`src/rtl/tone_decoder_pkg.sv`:
```
// tone_decoder shared definitions: note half-period constants,
// note codes and the half-period classifier.
package tone_decoder_pkg;

  localparam int HP_W = 12;

  typedef enum logic [2:0] {
    N_SIL, N_C, N_D, N_E, N_F, N_G, N_A, N_B
  } note_e;

  // Same count constants as the alarm ROM; the generator toggles
  // every (K+1) cycles.
  localparam logic [HP_W-1:0] K_C = 12'd1915;
  localparam logic [HP_W-1:0] K_D = 12'd1706;
  localparam logic [HP_W-1:0] K_E = 12'd1519;
  localparam logic [HP_W-1:0] K_F = 12'd1432;
  localparam logic [HP_W-1:0] K_G = 12'd1278;
  localparam logic [HP_W-1:0] K_A = 12'd1136;
  localparam logic [HP_W-1:0] K_B = 12'd1014;

  function automatic logic [HP_W-1:0] note_k(
    input logic [2:0] code
  );
    logic [HP_W-1:0] k;
    case (code)
      N_C:     k = K_C;
      N_D:     k = K_D;
      N_E:     k = K_E;
      N_F:     k = K_F;
      N_G:     k = K_G;
      N_A:     k = K_A;
      N_B:     k = K_B;
      default: k = '0;
    endcase
    return k;
  endfunction

  // Scans high to low so the lowest matching code wins.
  function automatic logic [2:0] classify(
    input logic [HP_W-1:0] m,
    input logic [HP_W-1:0] tol
  );
    logic [2:0]      r;
    logic [HP_W-1:0] kv;
    logic [HP_W-1:0] d;
    r = N_SIL;
    for (int k = 7; k >= 1; k--) begin
      kv = note_k(3'(k));
      d  = (m >= kv) ? m - kv : kv - m;
      if (d <= tol) r = 3'(k);
    end
    return r;
  endfunction

endpackage

```
`src/rtl/tone_decoder_meter.sv`:
```
// half_period_meter: synchronizer, edge detect, saturating
// half-period counter and armed flag.
module half_period_meter
  import tone_decoder_pkg::*;
#(
  parameter int SILENCE_CYC = 4095
) (
  input  logic            clk,
  input  logic            rst_n,
  input  logic            i_tone,
  output logic            o_edge,
  output logic            o_m_valid,
  output logic [HP_W-1:0] o_m,
  output logic            o_silence
);

  localparam logic [HP_W-1:0] SIL    = HP_W'(SILENCE_CYC);
  localparam logic [HP_W-1:0] SIL_M1 = HP_W'(SILENCE_CYC - 1);

  logic            r_s1;
  logic            r_s2;
  logic            r_s3;
  logic            r_edge;
  logic            r_armed;
  logic [HP_W-1:0] r_hp;
  logic            w_sil;

  // Fires in the cycle hp steps onto SIL; an edge wins.
  assign w_sil = !r_edge && (r_hp == SIL_M1);

  always_ff @(posedge clk or negedge rst_n) begin
    if (!rst_n) begin
      r_s1    <= 1'b0;
      r_s2    <= 1'b0;
      r_s3    <= 1'b0;
      r_edge  <= 1'b0;
      r_armed <= 1'b0;
      r_hp    <= '0;
    end else begin
      r_s1   <= i_tone;
      r_s2   <= r_s1;
      r_s3   <= r_s2;
      r_edge <= r_s2 ^ r_s3;
      if (r_edge)
        r_hp <= '0;
      else if (r_hp != SIL)
        r_hp <= r_hp + 1'b1;
      if (r_edge)
        r_armed <= 1'b1;
      else if (w_sil)
        r_armed <= 1'b0;
    end
  end

  assign o_edge    = r_edge;
  assign o_m       = r_hp;
  assign o_m_valid = r_edge && r_armed && (r_hp != SIL);
  assign o_silence = w_sil;

endmodule

```
`src/rtl/tone_decoder.sv`:
```
// tone_decoder: classifies measured half-periods into notes,
// debounces them and reports onsets, changes and silence.
module tone_decoder
  import tone_decoder_pkg::*;
#(
  parameter int TOL         = 16,
  parameter int MATCH_N     = 3,
  parameter int SILENCE_CYC = 4095
) (
  input  logic       clk,
  input  logic       resetn,
  input  logic       tone_in,
  output logic [2:0] note,
  output logic       note_valid,
  output logic       tone_on,
  output logic [7:0] note_cnt
);

  localparam int RW = $clog2(MATCH_N + 1);
  localparam logic [RW-1:0]   RUN_MAX = RW'(MATCH_N);
  localparam logic [HP_W-1:0] TOL_W   = HP_W'(TOL);

  logic            w_edge;
  logic            w_m_valid;
  logic [HP_W-1:0] w_m;
  logic            w_sil;
  logic            w_meas;
  logic [2:0]      w_k;

  logic [2:0]    r_cand;
  logic [RW-1:0] r_run;
  logic [2:0]    r_note;
  logic          r_vld;
  logic          r_on;
  logic [7:0]    r_cnt;

  logic [2:0]    w_cand_n;
  logic [RW-1:0] w_run_n;
  logic [2:0]    w_note_n;
  logic          w_vld_n;
  logic [7:0]    w_cnt_n;

  half_period_meter #(
    .SILENCE_CYC(SILENCE_CYC)
  ) u_meter (
    .clk      (clk),
    .rst_n    (resetn),
    .i_tone   (tone_in),
    .o_edge   (w_edge),
    .o_m_valid(w_m_valid),
    .o_m      (w_m),
    .o_silence(w_sil)
  );

  assign w_meas = w_edge & w_m_valid;
  assign w_k    = classify(w_m, TOL_W);

  always_comb begin
    w_cand_n = r_cand;
    w_run_n  = r_run;
    w_note_n = r_note;
    w_vld_n  = 1'b0;
    w_cnt_n  = r_cnt;
    unique case (1'b1)
      w_sil: begin
        w_cand_n = N_SIL;
        w_run_n  = '0;
        if (r_note != N_SIL) begin
          w_note_n = N_SIL;
          w_vld_n  = 1'b1;
        end
      end
      w_meas: begin
        if (w_k == N_SIL) begin
          w_cand_n = N_SIL;
          w_run_n  = '0;
        end else begin
          if (w_k == r_cand) begin
            w_run_n = (r_run == RUN_MAX) ?
                      RUN_MAX : r_run + 1'b1;
          end else begin
            w_cand_n = w_k;
            w_run_n  = RW'(1);
          end
          if (w_run_n == RUN_MAX &&
              w_cand_n != r_note) begin
            w_note_n = w_cand_n;
            w_vld_n  = 1'b1;
            if (r_note == N_SIL)
              w_cnt_n = r_cnt + 8'd1;
          end
        end
      end
      default: ;
    endcase
  end

  always_ff @(posedge clk or negedge resetn) begin
    if (!resetn) begin
      r_cand <= '0;
      r_run  <= '0;
      r_note <= '0;
      r_vld  <= 1'b0;
      r_on   <= 1'b0;
      r_cnt  <= '0;
    end else begin
      r_cand <= w_cand_n;
      r_run  <= w_run_n;
      r_note <= w_note_n;
      r_vld  <= w_vld_n;
      r_on   <= (w_note_n != N_SIL);
      r_cnt  <= w_cnt_n;
    end
  end

  assign note       = r_note;
  assign note_valid = r_vld;
  assign tone_on    = r_on;
  assign note_cnt   = r_cnt;

endmodule

```
`config.mk`:
```
export PLATFORM = ihp-sg13g2
export DESIGN_NAME = tone_decoder
export DESIGN_NICKNAME = d
export VERILOG_FILES = /design/src/rtl/tone_decoder_pkg.sv /design/src/rtl/tone_decoder_meter.sv /design/src/rtl/tone_decoder.sv
export SDC_FILE = /design/constraint.sdc
export NUM_CORES = 1
export LEC_CHECK = 0
export BUFFER_PORTS_ARGS = -buffer_cell sg13g2_buf_4
export CAP_MARGIN = 20
export CELL_PAD_IN_SITES_DETAIL_PLACEMENT = 1
export CELL_PAD_IN_SITES_GLOBAL_PLACEMENT = 1
export CORE_MARGIN = 22
export CORE_UTILIZATION = 25
export DETAILED_ROUTE_END_ITERATION = 12
export PLACE_DENSITY_LB_ADDON = 0.12
export SYNTH_ARGS = -nofsm -noshare
export SYNTH_HDL_FRONTEND = slang
export SYNTH_SLANG_ARGS = --single-unit
```
`constraint.sdc`:
```
create_clock -name clk -period 4.1 [get_ports clk]
set_clock_uncertainty 0.1 [all_clocks]
set_input_delay 0.205 -clock clk [delete_from_list [all_inputs] [get_ports clk]]
set_output_delay 0.205 -clock clk [all_outputs]
set_load 0.01 [all_outputs]
```
---- Word-level counts from Yosys, hierarchy flattened ----
Cells that the tools add are included.
Widths: inputs -> output; s select.
word-level totals
  word-level logic and storage cells ...... 102
  bits in read-only memories .............. 0
  RAM bits ................................ 0
  flip-flop bits (word level) ............. 35
  memories kept ........................... 0
  bits in latches ......................... 0
operators by class
  muxes and demuxes ....................... 37
  reduce and logical (&&, ||, !) cells .... 13
  equality and inequality tests ........... 6
  div/mod/pow operators ................... 0
  multipliers ............................. 0
  add/sub/neg operators ................... 17
  shifts and indexed selects .............. 0
  bitwise gates (word level) .............. 3
  magnitude comparators ................... 14
operators with widths
  operator                number
  $mux 12                 9
  $le 12x5->1 const B     7
  $ge 12x11->1 const B    6
  $sub 11x12->12 const A  6
  $sub 12x11->12 const B  6
  $mux 3                  14
  $add 12x1->12 const B   1
  $eq 12x12->1 const B    1
  $ge 12x10->1 const B    1
  $ne 12x12->1 const B    1
  $pmux 3 s2              2
  $sub 10x12->12 const A  1
  $sub 12x10->12 const B  1
  $mux 2                  5
  $add 8x1->8 const B     1
  $logic_not 3->1         2
  $reduce_bool 2->1       3
  $reduce_bool 3->1       2
  $mux 1                  5
  $eq 2x2->1 const B      2
  $logic_and 1x1->1       4
  $pmux 2 s2              1
  $reduce_and 4->1        1
  $eq 3x3->1              1
  other kinds (7)         7

---- Longest topological paths before layout ----
Gate-level depths: netlist of run 1.
  depth in word-level cells ............... 20
  mapped depth ............................ 15
  mapped depth without buffers ............ 10

---- Modules after synthesis ----
From an unflattened synthesis of run 1, not the netlist that was laid out.
unflattened totals
  cell total of the unflattened synthesis .. 371
  area, all modules ....................... 4994.9 um2
modules (own cells, without submodules)
  module             instances  area each (um2)  cells each
  tone_decoder       1          3552.4           292
  half_period_meter  1          1442.4           79

---- Worst setup path after synthesis of run 1 ----
Ideal clock, no wire load.
  kind .................................... reg2reg
  from .................................... register u_meter.r_hp[4], in the netlist u_meter.o_m[4]
  to ...................................... register r_note[2], in the netlist note[2]
  library setup time ...................... 0.122 ns
  data arrival time ....................... 1.810 ns
  required time ........................... 3.878 ns
  buffers on the path ..................... 3
  clock period less this slack ............ 2.032 ns
  setup slack ............................. 2.068 ns
  stages on the path, launching flop included .. 14
  path through ............................ dfrbpq_1 -> buf_8 -> and4_1 -> nand4_1 -> xnor2_1 -> o21ai_1 -> nand4_1 -> o21ai_1 -> inv_1 -> a22oi_1 -> buf_4 -> or2_1 -> buf_2 -> mux2_1
on the way
  word-level cells in the longest chain between the ends .. 19
ends and longest elaborated chain
  item                                      line                                    text
  start, declared                           tone_decoder_meter.sv:25                logic [HP_W-1:0] r_hp;
  start signal, assigned                    tone_decoder_meter.sv:47                r_hp <= r_hp + 1'b1;
  $sub 10x12->12 (tied with other cells)    tone_decoder_pkg.sv:49                  d = (m >= kv) ? m - kv : kv - m;
  $mux 12                                   tone_decoder_pkg.sv:49
  $le 12x5->1                               tone_decoder_pkg.sv:50                  if (d <= tol) r = 3'(k);
  $mux 3 (7 in a row)                       tone_decoder_pkg.sv:50
  $eq 3x3->1                                tone_decoder.sv:78                      if (w_k == r_cand) begin
  $mux 3 or $mux 2 (tied branches)          tone_decoder.sv:78
  $mux 3 or $mux 2 (tied branches)          tone_decoder.sv:74                      if (w_k == N_SIL) begin
  $mux 3 or $mux 2 (tied branches)          tone_decoder.sv:64                      unique case (1'b1)
  $ne 3x3->1 or $eq 2x2->1 (tied branches)  tone_decoder.sv:86, tone_decoder.sv:85
  $logic_and 1x1->1                         tone_decoder.sv:85                      if (w_run_n == RUN_MAX &&
  $mux 3                                    tone_decoder.sv:85
  $mux 3                                    tone_decoder.sv:74
  $pmux 3 s2 *                              tone_decoder.sv:64
  named net w_note_n[2]                     tone_decoder.sv:39                      logic [2:0] w_note_n;
  end signal, assigned                      tone_decoder.sv:109                     r_note <= w_note_n;
  end, declared                             tone_decoder.sv:32                      logic [2:0] r_note;
The timed path passes the listed nets; every way through them passes the cells marked *. The select of a mux whose other input is x is not followed.
A chain may end at the register's enable or synchronous reset.

---- Final worst setup path of run 1 ----
  from .................................... register u_meter.r_hp[4], in the netlist u_meter.o_m[4]
  to ...................................... register r_cnt[6], in the netlist note_cnt[6]
on the way
  word-level cells in the longest chain between the ends .. 17
ends and longest elaborated chain
  item                                      line                                    text
  $sub 10x12->12 (tied with other cells)    tone_decoder_pkg.sv:49
  $mux 12                                   tone_decoder_pkg.sv:49
  $le 12x5->1                               tone_decoder_pkg.sv:50
  $mux 3 (7 in a row)                       tone_decoder_pkg.sv:50
  $eq 3x3->1                                tone_decoder.sv:78
  $mux 3 or $mux 2 (tied branches)          tone_decoder.sv:78
  $mux 3 or $mux 2 (tied branches)          tone_decoder.sv:74
  $mux 3 or $mux 2 (tied branches)          tone_decoder.sv:64
  $ne 3x3->1 or $eq 2x2->1 (tied branches)  tone_decoder.sv:86, tone_decoder.sv:85
  $logic_and 1x1->1                         tone_decoder.sv:85
  $reduce_and 4->1 (no line) *              -
  end signal, assigned                      tone_decoder.sv:112                     r_cnt <= w_cnt_n;
  end, declared                             tone_decoder.sv:35                      logic [7:0] r_cnt;
Mark *: on every way between the ends. The rest lies on a longest branch, timed or not. The select of a mux whose other input is x is not followed.

==> flow_summary.yaml, run 1 <==
sta:
  finalHoldViolCount: 0
  layout_min_cycle_time_ns: 3.018
  fmaxAchievable_ghz: 0.3314
  drv_fanout: 0
  maxSlewHeadroom: 0.8461
  setup-tns-final_ns: 0
  setup_viol: 0
  drv_slew: 0
  period_share: 0.7360
  worst_pin_slew_ns: 0.3858
  rsz0062_at_grt: "no"
routing:
  wl_mm: 12.12
  vias_per_cell: 7.101
  drt_iter0_markers: 169
  firstDrtPassIters: 4
  route.detailed.drc: 0
  wl_per_cell_um: 31.39
  postRouteAntennaNets: 0
  vias: 2741
logic_synthesis:
  synth.cell_area_um2: 4941
  ys.warnings.count: 1
  synth-main-ff-cell: "dfrbpq_1"
  syn_area_per_cell_um2: 14.12
  ys_seq_area_frac: 0.3471
  ys_types: 31
  ys_ff_latch: 35
  synth_cells: 350
  synth_nets: 353
placement:
  dpl.hpwl_mm: 9.573
  io_buffers: 15
  gp_congestion: 0.4874
  placed_cell_area_um2: 5108
clock_tree:
  clock_latency_ns: 0.17
  cts.sinks: 35
  holdBufCountCts: 0
  cts_max_level: 3
  numCtsBuffers: 9
  root_buffer: "buf_8"
  cts_tree: "done"
  clockBufferDepth: 2
  cts.clk_slew.worst_paths_ns: 0.03
  cts_setup_buffers: 0
  cts_resized: 0
critical_path:
  arrival_ns: 2.96
  cp_max_fo: 8
  required_ns: 4.04
  cp-end-kind: "register"
  path_class: "register to register"
  critPathLaunchType: "register"
pwr:
  leakage_nw: 874.6
  power_mw: 0.7858
  powerDensity_nw_per_um2: 147.0
  vdd_drop_max_uv: 1251
global_routing:
  overflow: 0
  grt_max_degree: 9
  first_global_vias: 2788
  antenna_found_initial: 0
  grtUsageTotal: 0.04887
  grt_pass1_wl_mm: 18.91
status:
  outcome: "complete, no violations"
cells_and_area:
  fin_util: 0.2728
  drive_gt1_frac: 0.07772
  antenna_cells: 0
  nets: 386
  fin_area_um2: 5347
  area_growth_pct: 8.226
floorplanning:
  die_y_um: 184.6
  dieArea_um2: 34070
  core_um2: 19600
  dieWidth_um: 184.6
  rows: 37
  start_util: 0.2520
  io_pins: 16
  taps: 0
hold_path:
  hold_class: "input port to register"
job:
  max-cap-violations: 0
## final cells by class
class | instances | area, um2
Fill cell | 1493 | 14260
Multi-Input combinational cell | 273 | 2847
Sequential cell | 35 | 1715
Timing Repair Buffer | 49 | 464.5
Clock buffer | 9 | 212.3
Inverter | 15 | 81.65
Clock inverter | 5 | 27.22
## cells in the final DEF (no fill, tap or decap), types with 9 or more instances in the layout
cell type,n
dfrbpq_1,35
buf_1,34
nand2_1,31
o21ai_1,26
a21oi_1,23
nor2_1,22
inv_1,20
nand3_1,20
buf_4,15
a221oi_1,13
and2_1,13
nor3_1,13
xnor2_1,11
nand4_1,11
nand2b_1,11
a21o_1,10
xor2_1,10
buf_8,9
## per-layer routing
layer   share of wire  wire (um)  vias to the layer above  global-route usage
Metal5         0.0022         27                        -                   0
Metal4          0.047        564                        3                   0
Metal3           0.42       5113                       73             0.07335
Metal2           0.53       6410                     1309              0.1287
Metal1              -          -                     1356                   -
## cell families (layout without fill, tap and decap cells)
family | Yosys count | after routing | synth area share
AOI/OAI and AO/OA | 81 | 81 | 0.1744
xor gates and xnor gates | 21 | 21 | 0.06170
buffers and inverters | 42 | 78 | 0.07676
DFF | 35 | 35 | 0.3471
muxes | 5 | 5 | 0.01836
and+or+nand+nor | 166 | 166 | 0.3217
## per-stage QoR
stage / setup slack, ns / hold slack [ns] / instances
global placement: 1.126 / 0.08724 / 372
CTS: 1.052 / 0.01252 / 386
global route: 0.8325 / 0.006210 / 386
floorplan: 2.068 / 0.08358 / 350
finish: 1.082 / 0.02501 / 386
detailed placement: 1.084 / 0.09286 / 372
## cell usage after synthesis, types with 4 or more instances
master | count | share of area
dfrbpq_1 | 35 | 0.35
nand2_1 | 31 | 0.046
o21ai_1 | 26 | 0.048
a21oi_1 | 23 | 0.042
nor2_1 | 22 | 0.032
nand3_1 | 20 | 0.037
inv_1 | 15 | 0.017
a221oi_1 | 13 | 0.038
and2_1 | 13 | 0.024
nor3_1 | 13 | 0.024
buf_1 | 12 | 0.018
nand2b_1 | 11 | 0.020
nand4_1 | 11 | 0.024
xnor2_1 | 11 | 0.032
a21o_1 | 10 | 0.026
xor2_1 | 10 | 0.029
a22oi_1 | 8 | 0.018
buf_2 | 8 | 0.015
or2_1 | 8 | 0.015
nor2b_1 | 7 | 0.013
and4_1 | 6 | 0.018
nor4_1 | 6 | 0.013
mux2_1 | 5 | 0.018
nor4_2 | 5 | 0.022
buf_8 | 4 | 0.019
nand3b_1 | 4 | 0.010
## flip-flops by register name, summed over array words and instances (netlist names)
| register | flops |
|---|---|
| u_meter.o_m | 12 |
| note_cnt | 8 |
| note | 3 |
| r_cand | 3 |
| r_run | 2 |
| note_valid | 1 |
| tone_on | 1 |
| u_meter.o_edge | 1 |
| u_meter.r_armed | 1 |
| u_meter.r_s1 | 1 |
| u_meter.r_s2 | 1 |
| u_meter.r_s3 | 1 |
## worst max-delay path: stages (launching register included)
cell,delay (ns)
dfrbpq_1,0.24
buf_1,0.16
buf_1,0.15
buf_1,0.21
inv_1,0.21
and4_1,0.13
a221oi_1,0.15
o21ai_1,0.13
a221oi_1,0.35
xnor2_1,0.13
a22oi_1,0.14
nand3_1,0.24
buf_1,0.22
nor4_2,0.19
xor2_1,0.15
## power by group
part,switching [mW],internal [mW],total [mW]
clock network,0.101,0.165,0.266
registers,0.00452,0.467,0.472
logic,0.0320,0.0156,0.0477
total,0.138,0.647,0.786
## path summary, 6_finish.rpt
| path | from | depth (start not counted) | to | slack (ns) |
|---|---|---|---|---|
| worst max-delay path | u_meter.o_m[4]$_DFFE_PN0P_ | 14 | note_cnt[6]$_DFFE_PN0P_ | 1.08 |
| worst min-delay path | tone_in | 1 | u_meter.r_s1$_DFF_PN0_ | 0.03 |
| worst max register to register | u_meter.o_m[4]$_DFFE_PN0P_ | 14 | note_cnt[6]$_DFFE_PN0P_ | 1.08 |
| worst min register to register | u_meter.r_s1$_DFF_PN0_ | 0 | u_meter.r_s2$_DFF_PN0_ | 0.10 |
| max in group asynchronous | resetn | 3 | u_meter.o_m[4]$_DFFE_PN0P_ | 3.20 |
| min in group asynchronous | resetn | 1 | note_cnt[3]$_DFFE_PN0P_ | 0.15 |
(Power assumes the default switching activity.)
==> run 2: changes to the inputs <==
ABC_AREA = 1   (was not set)
clock period = 2.6 ns   (was 4.1 ns; I/O delays follow)
==> run 2 against run 1 <==
Net effect:
- worst hold slack improved by 0.047 ns
- sequential cell count unchanged
- cell count increased by 27%
- cell area increased by 7.0%
- total power increased by 57%
- combinational power increased by 41%
- core utilization increased by 1.3 points
- critical path depth increased by 4
- routed wire length increased by 9.7%
==> flow_summary.yaml, run 2 <==
status:
  outcome: "complete, no violations"
routing:
  vias: 2948
  wl_per_cell_um: 27.19
  firstDrtPassIters: 4
  wl_mm: 13.30
  drt_iter0_markers: 83
  vias_per_cell: 6.029
  postRouteAntennaNets: 0
  route.detailed.drc: 0
clock_tree:
  cts_tree: "done"
  numCtsBuffers: 9
  clockBufferDepth: 2
  cts.clk_slew.worst_paths_ns: 0.03
  root_buffer: "buf_8"
  clock_latency_ns: 0.17
  cts.sinks: 35
  cts_max_level: 3
sta:
  worst_pin_slew_ns: 0.3732
  period_share: 0.9157
  maxSlewHeadroom: 0.8512
  setup-tns-final_ns: 0
  drv_slew: 0
  drv_fanout: 0
  finalHoldViolCount: 0
  setup_ws_ns: 0.2191
  layout_min_cycle_time_ns: 2.381
  fmaxAchievable_ghz: 0.4200
  setup_viol: 0
  hold_ws_ns: 0.07152
pwr:
  p_comb_frac: 0.054
  powerDensity_nw_per_um2: 215.9
  power_frac_seq: 0.606
  power_switching_mw: 0.2163
  vdd_drop_max_uv: 3055
  intPower_mw: 1.018
  pwr-share-clk: 0.340
  leakage_nw: 862.2
  swShare: 0.1751
  power_mw: 1.235
critical_path:
  crit_path_top_delay_cell: "dfrbpq_1"
  ff2ff_path_depth: 18
  crit_cells: 18
  critPathLaunchType: "register"
  cp-end-kind: "register"
  cp_max_fo: 8
  path_class: "register to register"
  crit_path_end: "note_cnt[0]$_DFFE_PN0P_"
  reg2reg_slack_ns: 0.22
  timing.rr.end: "note_cnt[0]$_DFFE_PN0P_"
  critPathBufInv: 1
  path_cells: "nand2_1 -> nor2_1 -> nor2_1 -> nand2_1 -> nor4_1 -> nand2b_1 -> nand2b_1 -> nor2_1 -> nand2_2 -> xnor2_1 -> nor2_1 -> nand2_2 -> nor2b_2 -> nand2_2 -> nor2_2 -> nand2_2 -> buf_1 -> xnor2_1"
  cp_slowest_stage_delay_ns: 0.29
  worstSetupStartpoint: "u_meter.o_m[11]$_DFFE_PN0P_"
  critical_path.top_delay_family: "simple AND/OR/NAND/NOR gates"
  regToRegStartpoint: "u_meter.o_m[11]$_DFFE_PN0P_"
  required_ns: 2.55
  arrival_ns: 2.33
logic_synthesis:
  synth_compound_area_frac: 0.1182
  ys_ff_latch: 35
  synth-main-ff-cell: "dfrbpq_1"
  synth_comb_area_leader: "simple AND/OR/NAND/NOR gates"
  synth_xor_area_frac: 0.04506
  synth_top_area_frac: 0.3326
  synth.cell_area_um2: 5155
  synth_cells: 436
  synth-simple-area-share: 0.4104
  post-synth-top-area-cell: "dfrbpq_1"
  syn_area_per_cell_um2: 11.82
  synthMuxAreaShare: 0
  synth_nets: 439
  ys_seq_area_frac: 0.3326
  synth.area.top_cells: "dfrbpq_1, nand2_1, nor2_1, nand3_1, inv_1"
  ys_types: 28
  yosys.cell_count.top_type: "nand2_1"
  synth_common_cells: "nand2_1, nor2_1, inv_1, dfrbpq_1, nand3_1"
  ys.warnings.count: 1
cells_and_area:
  stdcell_count: 489
  fin_util: 0.2861
  final_cell_mix: "nand2_1, nor2_1, inv_1"
  fill_cells: 1581
  fin_area_um2: 5723
  drive_gt1_frac: 0.1431
  antenna_cells: 0
  nets: 489
  area_growth_pct: 11.02
  layout_commonest_cell: "nand2_1"
  largest_reg_flops: 12
placement:
  io_buffers: 15
  dpl.hpwl_mm: 10.85
  placed_cell_area_um2: 5362
  gp_congestion: 0.4621
  pre_cts_slack_ns: 0.09054
  dp.cells: 463
floorplanning:
  dieArea_um2: 35190
  taps: 0
  die_y_um: 187.6
  rows: 37
  dieWidth_um: 187.6
  core_um2: 20010
  start_util: 0.2577
  io_pins: 16
global_routing:
  grt_max_degree: 9
  grt_pass1_wl_mm: 20.71
  first_global_vias: 3173
  antenna_found_initial: 0
  grtUsageTotal: 0.05102
  overflow: 0
job:
  max-cap-violations: 0
hold_path:
  hold_class: "input port to asynchronous set/reset pin"
[run 2: timing repair]
item                       CTS  global route
gates resized for setup      0             9
hold endpoints to repair     1             0
setup buffers                0            11
setup endpoints to repair    0            12
hold buffers                 1             0
[run 2: worst min-delay path by stage]
stage / slack, ns / startpoint / cells after the start / end
floorplan: 0.06 / tone_in / 0 / u_meter.r_s1$_DFF_PN0_
finish: 0.07 / resetn / 1 / u_meter.r_s3$_DFF_PN0_
global route: 0.06 / resetn / 1 / u_meter.r_s2$_DFF_PN0_
detailed placement: 0.09 / u_meter.r_s1$_DFF_PN0_ / 0 / u_meter.r_s2$_DFF_PN0_
CTS: 0.06 / resetn / 1 / u_meter.r_s2$_DFF_PN0_
global placement: 0.09 / u_meter.r_s1$_DFF_PN0_ / 0 / u_meter.r_s2$_DFF_PN0_
[run 2: cell families (layout without fill, tap and decap cells)]
family | after synthesis | count (layout)
simple gates | 256 | 256
buf+inv | 65 | 118
compound gates | 64 | 64
flops | 35 | 35
xor+xnor | 16 | 16
[run 2: layout make-up]
class                           instances  area (um2)  area share
Clock inverter                          5       27.22    0.004756
Multi-Input combinational cell        336        2972      0.5193
Sequential cell                        35        1722      0.3009
Inverter                               55       315.7     0.05517
Timing Repair Buffer                   49       473.6     0.08275
Clock buffer                            9       212.3     0.03710
[run 2: per-layer routing]
metal   up-vias  routed length, um  part of all wire  global-route usage
Metal3       42               6149              0.46             0.08304
Metal5        -                 24            0.0018                   0
Metal4        2                340             0.026                   0
Metal1     1534                  -                 -                   -
Metal2     1370               6781              0.51              0.1258
[run 2: power by group through the flow]
stage | combinational, mW | sequential (mW) | clock, mW
2_1_floorplan | 0.0384 | 0.749 | 0
3_3_place_gp | 0.0679 | 0.753 | 0
3_5_place_dp | 0.0662 | 0.753 | 0
4_1_cts | 0.0674 | 0.746 | 0.434
5_1_grt | 0.0770 | 0.749 | 0.460
6_report | 0.0671 | 0.748 | 0.420
[run 2: worst register-to-register path: cells and delay by family (launching register included)]
family	cells	stage delay (ns)
AND/OR/NAND/NOR	15	1.52
buffers and inverters	1	0.13
XOR/XNOR	2	0.22
flip-flops	1	0.29
